--- src/rtl/poly_sub_q.sv ---
// Streaming coefficient-wise subtractor c[i] = (a[i] - b[i]) mod 3329 with a 2-stage valid/ready pipeline.
// Optional sticky input range error flag: define POLY_SUB_RANGE_CHECK_EN.
module poly_sub_q #(
   parameter int N_COEFF = 256,
   parameter int IDX_W   = 8
) (
   input  logic             clk,
   input  logic             rst,
   input  logic             start,
   output logic             busy,
   output logic             done,
   input  logic             in_valid,
   output logic             in_ready,
   input  logic [11:0]      in_a,
   input  logic [11:0]      in_b,
   output logic             out_valid,
   input  logic             out_ready,
   output logic [11:0]      out_coeff,
   output logic [IDX_W-1:0] out_idx,
   output logic             out_last,
   output logic             err
);

   typedef enum logic [1:0] {IDLE, RUN, DRAIN} state_t;

   localparam logic [IDX_W-1:0] LAST_IDX = IDX_W'(N_COEFF - 1);

   state_t           state, state_nxt;
   logic [IDX_W-1:0] cnt;
   logic             s1_v;
   logic [12:0]      s1_diff;
   logic [IDX_W-1:0] s1_idx;
   logic             s2_v;
   logic             done_set;
   logic             in_fire, out_fire, s1_adv, s2_adv;
   logic [11:0]      addback;

   assign s2_adv    = !s2_v || out_ready;
   assign s1_adv    = s1_v && s2_adv;
   assign out_valid = s2_v;
   assign out_fire  = s2_v && out_ready;
   assign in_fire   = in_valid && in_ready;

   // Only the low 12 bits of (diff + q) survive, so the add-back is done at 12 bits.
   assign addback = s1_diff[11:0] + 12'd3329;

   always_comb begin
      state_nxt = state;
      in_ready  = 1'b0;
      busy      = 1'b0;
      done_set  = 1'b0;
      case (state)
         IDLE: begin
            if (start) state_nxt = RUN;
         end
         RUN: begin
            busy     = 1'b1;
            in_ready = !s1_v || s1_adv;
            if (in_valid && in_ready && cnt == LAST_IDX) state_nxt = DRAIN;
         end
         DRAIN: begin
            busy = 1'b1;
            if (out_fire && out_last) begin
               state_nxt = IDLE;
               done_set  = 1'b1;
            end
         end
         default: state_nxt = IDLE;
      endcase
   end

   always_ff @(posedge clk or posedge rst) begin
      if (rst) begin
         state <= IDLE;
         done  <= 1'b0;
         cnt   <= '0;
      end else begin
         state <= state_nxt;
         done  <= done_set;
         if (state == IDLE && start) cnt <= '0;
         else if (in_fire)           cnt <= cnt + 1'b1;
      end
   end

   always_ff @(posedge clk or posedge rst) begin
      if (rst) begin
         s1_v    <= 1'b0;
         s1_diff <= '0;
         s1_idx  <= '0;
      end else if (in_fire) begin
         s1_v    <= 1'b1;
         s1_diff <= {1'b0, in_a} - {1'b0, in_b};
         s1_idx  <= cnt;
      end else if (s1_adv) begin
         s1_v <= 1'b0;
      end
   end

   // Output registers only move when the downstream slot is free, keeping data stable under backpressure.
   always_ff @(posedge clk or posedge rst) begin
      if (rst) begin
         s2_v      <= 1'b0;
         out_coeff <= '0;
         out_idx   <= '0;
         out_last  <= 1'b0;
      end else if (s2_adv) begin
         s2_v <= s1_v;
         if (s1_v) begin
            out_coeff <= s1_diff[12] ? addback : s1_diff[11:0];
            out_idx   <= s1_idx;
            out_last  <= (s1_idx == LAST_IDX);
         end
      end
   end

`ifdef POLY_SUB_RANGE_CHECK_EN
   always_ff @(posedge clk or posedge rst) begin
      if (rst) begin
         err <= 1'b0;
      end else if (state == IDLE && start) begin
         err <= 1'b0;
      end else if (in_fire && (in_a >= 12'd3329 || in_b >= 12'd3329)) begin
         err <= 1'b1;
      end
   end
`else
   assign err = 1'b0;
`endif

endmodule

--- config.mk ---
export PLATFORM = asap7
export DESIGN_NAME = poly_sub_q
export DESIGN_NICKNAME = d
export VERILOG_FILES = /design/src/rtl/poly_sub_q.sv
export SDC_FILE = /design/constraint.sdc
export NUM_CORES = 1
export LEC_CHECK = 0
export BUFFER_PORTS_ARGS = -buffer_cell BUFx4_ASAP7_75t_R
export CAP_MARGIN = 10
export CELL_PAD_IN_SITES_DETAIL_PLACEMENT = 1
export CELL_PAD_IN_SITES_GLOBAL_PLACEMENT = 1
export CORE_UTILIZATION = 27
export CORNER = BC
export CTS_CLUSTER_DIAMETER = 15
export CTS_CLUSTER_SIZE = 28
export DETAILED_ROUTE_END_ITERATION = 10
export GPL_TIMING_DRIVEN = 0
export PLACE_DENSITY_LB_ADDON = 0.1
export SYNTH_ARGS = -nofsm -noshare
export SYNTH_HDL_FRONTEND = slang
export SYNTH_SLANG_ARGS = --single-unit
--- constraint.sdc ---
# times in ps, capacitances in fF
create_clock -name clk -period 410 [get_ports clk]
set_input_delay 41 -clock clk [delete_from_list [all_inputs] [get_ports clk]]
set_output_delay 41 -clock clk [all_outputs]
set_load 10 [all_outputs]
Word level (Yosys, flattened, before mapping)
Cells that the tools add are included.
Widths: inputs -> output; s select.
{"block": "totals", "ram_bits": 0, "out_inout_bits": 26, "in_bits": 29, "register_bits": 55, "latchBits": 0, "n_memories": 0, "rom_bits": 0, "wordCells": 50}
{"block": "op_classes", "n_mux": 13, "n_bitwise": 0, "n_addsub": 3, "magnitude_cmp": 0, "reduce_logical": 17, "shifts": 0, "eq_ne": 7, "n_div": 0, "multipliers": 0}
{"operator": "$eq 8x8->1 const B", "count": 2}
{"operator": "$mux 8", "count": 2}
{"operator": "$sub 12x12->13", "count": 1}
{"operator": "$add 12x12->12 const B", "count": 1}
{"operator": "$mux 12", "count": 1}
{"operator": "$add 8x1->8 const B", "count": 1}
{"operator": "$logic_and 1x1->1", "count": 7}
{"operator": "$mux 1", "count": 6}
{"operator": "$mux 2", "count": 3}
{"operator": "$ne 2x2->1 const B", "count": 3}
{"operator": "$pmux 2 s3", "count": 1}
{"operator": "$reduce_bool 2->1", "count": 2}
{"operator": "$reduce_and 3->1", "count": 1}
{"operator": "$eq 2x1->1 const B", "count": 1}
{"operator": "$eq 2x2->1 const B", "count": 1}
{"operator": "$logic_not 1->1", "count": 2}
{"operator": "$logic_not 2->1", "count": 1}
{"operator": "$logic_or 1x1->1", "count": 2}
{"operator": "$reduce_and 2->1", "count": 1}
{"operator": "$reduce_or 2->1", "count": 1}

Depth between registers and ports, before layout
Gate-level depths: netlist (run 1).
{"block": "depth", "word_depth": 8, "depth_mapped": 8, "mapped_depth_nobuf": 8}

Least setup slack after synthesis (run 1)
OpenSTA, ideal clock, no wires.
{"block": "synth_timing", "path_kind": "reg-to-reg", "start": "reg s1_diff[0]", "end": "reg out_coeff[7]", "synth_period_minus_slack_ps": 199.2, "arrival_time_ps": 184.5, "path_buffers": 0, "setup_ps": 14.7, "path_stages_with_launch": 7, "path_slack_ps": 210.8, "required_ps": 395.3, "path_cell_list": "DFFASRHQNx1 > OR4x1 > OR3x1 > OR2x2 > NOR2x1 > XNOR2x2 > AO21x2"}
{"block": "synth_via", "elab_chain_len": 2}
{"element": "from (decl)", "line": "31", "source": "logic [12:0] s1_diff;"}
{"element": "from (signal assigned)", "line": "92", "source": "s1_diff <= {1'b0, in_a} - {1'b0, in_b};"}
{"element": "$add 12x12->12", "line": "45", "source": "assign addback = s1_diff[11:0] + 12'd3329;"}
{"element": "$mux 12", "line": "109", "source": "out_coeff <= s1_diff[12] ? addback : s1_diff[11:0];"}
{"element": "to (signal assigned)", "line": "109"}
{"element": "to (decl)", "line": "18", "source": "output logic [11:0] out_coeff,"}
No other way between the ends.
A chain may end at the register's enable or synchronous reset.

Final worst setup path (run 1)
{"block": "layout_timing", "start": "reg s2_v (netlist: out_valid)", "end": "out in_ready"}
{"block": "layout_via", "elab_chain_len": 5}
{"element": "from (decl)", "line": "33", "source": "logic s2_v;"}
{"element": "from (signal assigned)", "line": "107", "source": "s2_v <= s1_v;"}
{"element": "$logic_not 1->1", "line": "38", "source": "assign s2_adv = !s2_v || out_ready;"}
{"element": "$logic_or 1x1->1", "line": "38"}
{"element": "$logic_and 1x1->1", "line": "39", "source": "assign s1_adv = s1_v && s2_adv;"}
{"element": "$logic_or 1x1->1", "line": "58", "source": "in_ready = !s1_v || s1_adv;"}
{"element": "$mux 1", "line": "52", "source": "case (state)"}
{"element": "to (decl)", "line": "13", "source": "output logic in_ready,"}
No other way between the ends.

==> run metrics, run 1 <==
Max Cap Viol=0; Sink Count=55; clock buffer depth=2; worst slew margin relative to its limit=0.801; CP Class=register to output port; grt ovf=0; Worst path slowest cell=DFFASRHQNx1; nets=487; fmax=4.46 GHz; Final Instance Area=60.8 sq um; Initial DRC Count=70; most common cell after layout, fill and taps aside=BUFx4; row count=49; wire per inst=1.76 um; Core ar.=177 sq um; status=finished clean; CP max stage delay=61 ps; vias per cell=5.93; Synth-to-Final Area Change=24.3%; postcts setup bufs=0; Startpoint Class=register; Synth Flop Type=DFFASRHQNx1; Starting Density=0.276; Port Buffers=53; min cycle time layout=224 ps; Hold Fails Final Rpt=0; maximum vdd drop=0.00260 V; CTS tree=built; All-Layer GR Usage=0.0509; post-synth top area cell=DFFASRHQNx1; CP bufs+invs=1; Synth Area per Inst=0.143 sq um; hold slack=6.56 ps; r2r setup slk=193 ps; Yosys top cell area share=0.426; Internal=552 uW; Worst setup EP type=output port; Power Total=927 uW; distinct cell type count after synthesis=36; Pleak=32.3 nW; Total Wirelength=977 um; clock skew=3.46 ps; CTS H-tree depth=2; RSZ-0062 raised after global routing=no; global-route wire length before repair=1.57 mm; Netlist Area Pre-Place=48.9 sq um; DP Area=59.9 sq um; top cells by area, synth=DFFASRHQNx1 43%, XNOR2x2 5.6%, OA21x2 4.4%; Placer Congestion=0.534; Worst path top cell family by delay=flip-flops; fraction of registers with async set/reset=1.00; Pre-antenna DRT Iters=4; synthesized instance count=342; DP Wirelength=795 um; post-route ant nets=0; share of cells above drive strength 1=0.372; most frequent cells in the layout=58 x BUFx4, 55 x DFFASRHQNx1, 55 x TIEHIx1; Worst Max-Slew Pin Slew=63.8 ps; Die H=15.5 um; n_diodes=0; WP data required=369 ps; pwr dens=15300 mW/mm^2; Clk pwr share=0.130; vias in the first global route=3223; Via Count=3293; clock-pin slew on the worst setup and hold paths=23 ps; P_sw=375 uW; CTS Root Cell=BUFx4; die area=239 sq um; largest net degree at the start of global routing=42; Remaining DRCs=0; # resized after CTS=0; Fin Setup TNS=0 ps; Seq pwr share=0.373; Worst Hold Class=input port to asynchronous set/reset pin; Tcrit/Tclk final=0.547; I/O pin count=55; worst-path maximum fanout=5; Crit path arrival time=183 ps; post-synthesis sequential area ratio=0.426; Gate power share=0.497; CTS Buf Count=5; clock latency on the worst-skew pair=46 ps; CP Cell Sequence=OR3x1 > AND3x1 > BUFx4; synth warn=1; CTS Hold Buffers Added=0; #FFs+latches synth=55; die width=15.5 um; sw frac=0.404; Final Setup Violations=0; Slew Viols, Final=0
worst register-to-register path: stages, from the launching register on:
cell	delay, ps
DFFASRHQNx1	60
NOR3x1	19
OR4x1	37
BUFx3	26
BUFx2	30
NAND2x1	15
OA21x2	17
metal layers:
layer / GRT usage / share of wire / up-vias / wire length (um)
M7: 0 / 0 / - / 0
M6: 0 / 0 / 0 / 0
M5: 0.0190 / 0.035 / 0 / 34
M4: 0.0148 / 0.050 / 31 / 49
M3: 0.0961 / 0.46 / 101 / 449
M2: 0.120 / 0.45 / 1852 / 444
M1: - / - / 1309 / -
cells in the mapped netlist (6+ instances only):
cell	number
AND2x2	24
AND3x1	11
AND4x1	7
AO21x1	21
AOI21x1	8
BUFx2	8
DFFASRHQNx1	55
INVx1	45
MAJx2	8
NAND2x1	24
NOR2x1	15
OA211x2	6
OA21x2	21
OAI21x1	9
OR2x2	6
OR3x1	12
OR4x1	9
XNOR2x2	17
XOR2x2	10
sequential cells by signal, summed over array words and instances (netlist names):
signal / count
cnt: 8
done: 1
out_coeff: 12
out_idx: 8
out_last: 1
out_valid: 1
s1_diff: 13
s1_idx: 8
s1_v: 1
state: 2
metrics by stage:
stage | util | setup slack (ps) | cells
global route | 0.343 | 181 | 555
global placement | 0.336 | 184 | 547
finish | 0.343 | 186 | 555
detailed placement | 0.338 | 182 | 548
CTS | 0.343 | 186 | 555
floorplan | - | 211 | 396
path summary, 6_finish.rpt:
path                           start            to  cells past startpoint
setup / recovery           out_valid      in_ready                      3
hold / removal                   rst  out_coeff[1]                      2
setup reg to reg           out_valid    s1_diff[1]                      6
hold reg to reg            s1_idx[3]     s1_idx[3]                      1
max in group asynchronous        rst      state[0]                      3
min in group clk           out_ready     out_valid                      2
power by group through the flow:
stage	logic (mW)	registers (mW)	clock network [mW]
after floorplan	0.366	0.344	0
after global placement	0.462	0.353	0
after detailed placement	0.465	0.353	0
after CTS	0.466	0.347	0.123
after global routing	0.480	0.351	0.128
final	0.461	0.346	0.120
cells by family (layout without fill, tap and decap cells):
family                   count (synthesis)  after routing  share of synthesized area
AO/OA/AOI/OAI                           78             78                      0.181
XOR/XNOR                                29             29                     0.0957
adder cells (fa/ha/maj)                  9              9                     0.0256
buffers and inverters                   56            117                     0.0587
flip-flops                              55             55                      0.426
other                                    2             56                    0.00179
AND/OR/NAND/NOR                        113            113                      0.211
layout make-up:
class                   instances  area [sq um]
plain buffers                  11         0.904
clock buffers                   7         0.919
fillers                      1043           116
inverters                      45          1.98
multi-input cells             229          25.1
flip-flops and latches         55          20.8
well taps                      98          2.86
tie cells                      56          2.45
repair buffers                 54          5.73
(Power assumes the default switching activity.)
==> inputs of run 2 (changes only) <==
Clock period 410 ps to 214 ps, I/O delays scaled along.
==> run metrics, run 2 (synthesis gave the netlist of run 1 again) <==
status=finished clean; Tcrit/Tclk final=0.969; Fin Setup TNS=0 ps (unchanged); hold slack=5.84 ps (-0.717 ps); CP max stage delay=45 ps (-16 ps); Slew Viols, Final=0 (unchanged); Placer Congestion=0.534 (unchanged); pwr dens=29100 mW/mm^2 (+91%); post-route ant nets=0 (unchanged); Starting Density=0.276 (unchanged); CTS tree=built; worst slew margin relative to its limit=0.802 (+0.00169); I/O pin count=55 (unchanged); Worst Hold Class=input port to register; min cycle time layout=207 ps; maximum vdd drop=0.00498 V (+92%); Pre-antenna DRT Iters=4 (unchanged); Startpoint Class=register; clock buffer depth=2 (unchanged); FF-to-FF path depth=7 (+1); Via Count=3297 (+0.12%); clock skew=3.28 ps (-0.178 ps); Port Buffers=53 (unchanged); clock latency on the worst-skew pair=45 ps (about the same); share of cells above drive strength 1=0.383 (+0.0108); Max Cap Viol=0 (unchanged); All-Layer GR Usage=0.0510 (+0.000115); flip-flop count of the largest register after layout=13 (unchanged); Worst setup EP type=register; cell count after placement=548 (unchanged); CTS H-tree depth=2 (unchanged); Synth-to-Final Area Change=25.6%; Core ar.=177 sq um (unchanged); Initial DRC Count=71 (+1.4%); Pleak=32.8 nW (+1.4%); Remaining DRCs=0 (unchanged); die width=15.5 um (unchanged); r2r startpoint=s1_v; most frequent cells in the layout=58 x BUFx4, 55 x DFFASRHQNx1, 55 x TIEHIx1; CP dominant cell by count=OR4x1; Setup crit end=cnt[6]; Worst path slowest cell=DFFASRHQNx1; Worst Max-Slew Pin Slew=63.2 ps (-0.541 ps); RSZ-0062 raised after global routing=no; Power Total=1.79 mW (+93%); vias in the first global route=3256 (+1.0%); fmax=4.82 GHz; Critical R2R Capture=cnt[6]; CP Cell Sequence=BUFx6f > NOR3x1 > OR4x1 > OR4x1 > OR2x2 > NAND2x1 > AND3x2; Hold Fails Final Rpt=0 (unchanged); largest registers=s1_diff x13, out_coeff x12; worst-path maximum fanout=6 (+1); Crit path arrival time=242 ps (+59 ps); fin worst setup slack=6.72 ps (-179 ps); grt ovf=0 (unchanged); Final Setup Violations=0 (unchanged); die area=239 sq um (unchanged); vias per cell=5.86 (-1.3%); nets=495 (+1.6%); wire per inst=1.74 um (-1.0%); CTS Buf Count=5 (unchanged); CTS Root Cell=BUFx4; global-route wire length before repair=1.58 mm (+0.32%); Die H=15.5 um (unchanged); largest net degree at the start of global routing=42 (unchanged); Sink Count=55 (unchanged); Worst Setup SP=s1_v; Fillers=1052 (+0.86%); CP Class=register to register; DP Wirelength=795 um (unchanged); clock-pin slew on the worst setup and hold paths=22 ps (about the same); most common cell after layout, fill and taps aside=BUFx4; Biggest register=s1_diff; r2r setup slk=7 ps (-187 ps); WP data required=249 ps (-120 ps); post-place setup slack=3.60 ps (-178 ps); row count=49 (unchanged); Total Wirelength=981 um (+0.41%); n_diodes=0 (unchanged); fin cells=563 (+1.4%)
==> run 2: repair_timing <==
| action | CTS | global route |
|---|---|---|
| setup buffers | 2 | 2 |
| hold buffers | 3 | 1 |
| gates resized for setup | 0 | 1 |
| endpoints found under the setup margin | 3 | 4 |
| endpoints found under the hold margin | 15 | 2 |
==> run 2: worst max-delay path, delay by kind of cell, from the launching register on <==
family,cells,cell delay (ps)
buf+inv,1,17
flops,1,45
simple gates,6,134
==> run 2: worst min path at each step <==
stage               from      endpoint  slack, ps  depth (start not counted)
2_1_floorplan  out_ready     out_valid         17                          1
3_3_place_gp   out_ready     out_valid         37                          2
3_5_place_dp   out_ready     out_valid         38                          2
4_1_cts              rst  out_coeff[3]        0.4                          3
5_1_grt            start      state[0]          3                          3
6_report           start      state[0]          6                          3
==> run 2: per-stage QoR <==
step,cell area [sq um],util
after floorplan,51.3,-
after global placement,59.5,0.336
after detailed placement,59.9,0.338
after CTS,61.2,0.345
after global routing,61.5,0.347
final,61.5,0.347
==> run 2: metal layers <==
metal  wire, um  share of wire  track usage
M7            0              0            0
M6            0              0            0
M5           32          0.033       0.0183
M4           50          0.051       0.0148
M3          453           0.46       0.0971
M2          444           0.45        0.120
==> run 2: area by class of cell <==
cell class	instances	area (sq um)	area share
plain buffers	11	0.919	0.0149
multi-input cells	229	25.1	0.409
clock buffers	7	0.919	0.0149
well taps	98	2.86	0.0465
repair buffers	62	6.37	0.104
tie cells	56	2.45	0.0399
flip-flops and latches	55	20.8	0.339
inverters	45	1.98	0.0323
==> run 2: report_power, final <==
group | total (mW) | leakage [nW] | switching (mW) | internal, mW
clock network | 0.231 | 0.761 | 0.122 | 0.109
registers | 0.661 | 6.49 | 0.111 | 0.550
logic | 0.894 | 25.5 | 0.487 | 0.407
total | 1.79 | 32.8 | 0.720 | 1.07
==> inputs of run 3 (changes only) <==
Settings changed: CORE_UTILIZATION 27 to 47.
==> run metrics, run 3 (synthesis gave the netlist of run 1 again) <==
clock-pin slew on the worst setup and hold paths=39 ps (+17 ps); Final Setup Violations=0 (unchanged); vias in the first global route=3330 (+2.3%); DP Wirelength=745 um (-6.3%); status=finished clean; r2r startpoint=state[1]; wire per inst=1.65 um (-5.2%); CTS Root Cell=BUFx2; Total Wirelength=894 um (-8.9%); nets=496 (+0.20%); Remaining DRCs=0 (unchanged); CP Class=register to register; clock latency on the worst-skew pair=45 ps (about the same); fin worst setup slack=6.35 ps (-0.374 ps); min cycle time layout=208 ps (+0.374 ps); worst-path maximum fanout=10 (+4); Worst path slowest cell=DFFASRHQNx1; Worst Max-Slew Pin Slew=113 ps (+50.0 ps); grt ovf=0 (unchanged); CTS tree=built; die width=12.2 um (-21%); Startpoint Class=register; All-Layer GR Usage=0.0764 (+0.0254); Starting Density=0.482 (+0.206); Placer Congestion=0.536 (+0.34%); Sink Count=55 (unchanged); I/O pin count=55 (unchanged); Core ar.=101 sq um (-43%); Tcrit/Tclk final=0.970 (+0.00175); n_diodes=0 (unchanged); clock buffer depth=2 (unchanged); CP dominant cell by count=BUFx3; Hold Fails Final Rpt=0 (unchanged); post-place setup slack=6.70 ps (+3.10 ps); flip-flop count of the largest register after layout=13 (unchanged); Biggest register=s1_diff; Worst Setup SP=state[1]; Initial DRC Count=73 (+2.8%); fmax=4.82 GHz (-0.18%); worst slew margin relative to its limit=0.646 (-0.156); row count=37 (-24%); Synth-to-Final Area Change=24.7%; CP max stage delay=61 ps (+16 ps); die area=149 sq um (-38%); clock skew=6.45 ps (+3.17 ps); largest net degree at the start of global routing=23 (-45%); CTS H-tree depth=2 (unchanged); Pre-antenna DRT Iters=4 (unchanged); vias per cell=6.19 (+5.7%); Via Count=3349 (+1.6%); global-route wire length before repair=1.52 mm (-4.1%); Fin Setup TNS=0 ps (unchanged); Max Cap Viol=0 (unchanged); maximum vdd drop=0.0113 V (+130%); share of cells above drive strength 1=0.383 (+0.000502); Port Buffers=53 (unchanged); post-route ant nets=0 (unchanged); Die H=12.2 um (-21%); Worst setup EP type=register; RSZ-0062 raised after global routing=no; largest registers=s1_diff x13, out_coeff x12; WP data required=245 ps (-4 ps); Crit path arrival time=239 ps (-3 ps); Pleak=32.9 nW (+0.22%); Worst Hold Class=input port to asynchronous set/reset pin; CTS Buf Count=5 (unchanged); CP Cell Sequence=INVx1 > OR4x1 > BUFx3 > BUFx3 > NAND2x1 > OA21x2; Slew Viols, Final=0 (unchanged); pwr dens=28700 mW/mm^2 (-1.2%); most frequent cells in the layout=55 x DFFASRHQNx1, 55 x TIEHIx1, 53 x BUFx4
[run 3: worst paths after layout]
| kind | end | slack, ps | cells after the start |
|---|---|---|---|
| setup / recovery | s1_diff[1] | 6 | 6 |
| hold / removal | out_idx[5] | 2 | 2 |
| setup reg to reg | s1_diff[1] | 6 | 6 |
| hold reg to reg | s1_idx[1] | 45 | 1 |
| max in group asynchronous | cnt[5] | 152 | 3 |
| min in group clk | s1_diff[1] | 8 | 3 |
[run 3: final cells by class]
| cell class | instances | area [sq um] |
|---|---|---|
| Buffer | 11 | 0.919 |
| Clock buffer | 6 | 0.539 |
| Clock inverter | 2 | 0.423 |
| Fill cell | 786 | 40.4 |
| Inverter | 45 | 1.97 |
| Multi-Input combinational cell | 229 | 25.1 |
| Sequential cell | 55 | 20.8 |
| Tap cell | 74 | 2.16 |
| Tie cell | 56 | 2.45 |
| Timing Repair Buffer | 63 | 6.59 |
[run 3: what timing repair did]
item / CTS / global route
setup buffers: 2 / 3
gates resized for setup: 0 / 1
pin swaps: 0 / 2
hold buffers: 2 / 1
hold endpoints to repair: 1 / 1
endpoints found under the setup margin: 3 / 6
[run 3: power by group]
group / internal [mW] / switching (mW)
sequential: 0.550 / 0.111
combinational: 0.408 / 0.489
clock: 0.0633 / 0.130
[run 3: layer usage]
metal | track usage | vias to the layer above | routed length (um)
M7 | 0 | - | 0
M6 | 0 | 0 | 0
M5 | 0.0185 | 0 | 23
M4 | 0.0230 | 28 | 58
M3 | 0.157 | 119 | 441
M2 | 0.175 | 1875 | 370
M1 | - | 1327 | -
[run 3: worst max-delay path, delay by kind of cell, from the launching register on]
kind,cells,cell delay (ps)
flops,1,61
compound gates,1,17
simple gates,2,46
buf+inv,3,65
[run 3: stage by stage]
step / instance area [sq um] / cells / hold WS [ps] / utilization / power (mW)
CTS: 60.7 / 537 / 0.684 / 0.598 / 1.76
detailed placement: 59.4 / 525 / 36.8 / 0.585 / 1.57
floorplan: 51.3 / 396 / 17.0 / - / 1.36
global placement: 58.8 / 523 / 36.6 / 0.580 / 1.55
finish: 61.0 / 541 / 1.69 / 0.601 / 1.75
global route: 61.0 / 541 / 0.342 / 0.601 / 1.81
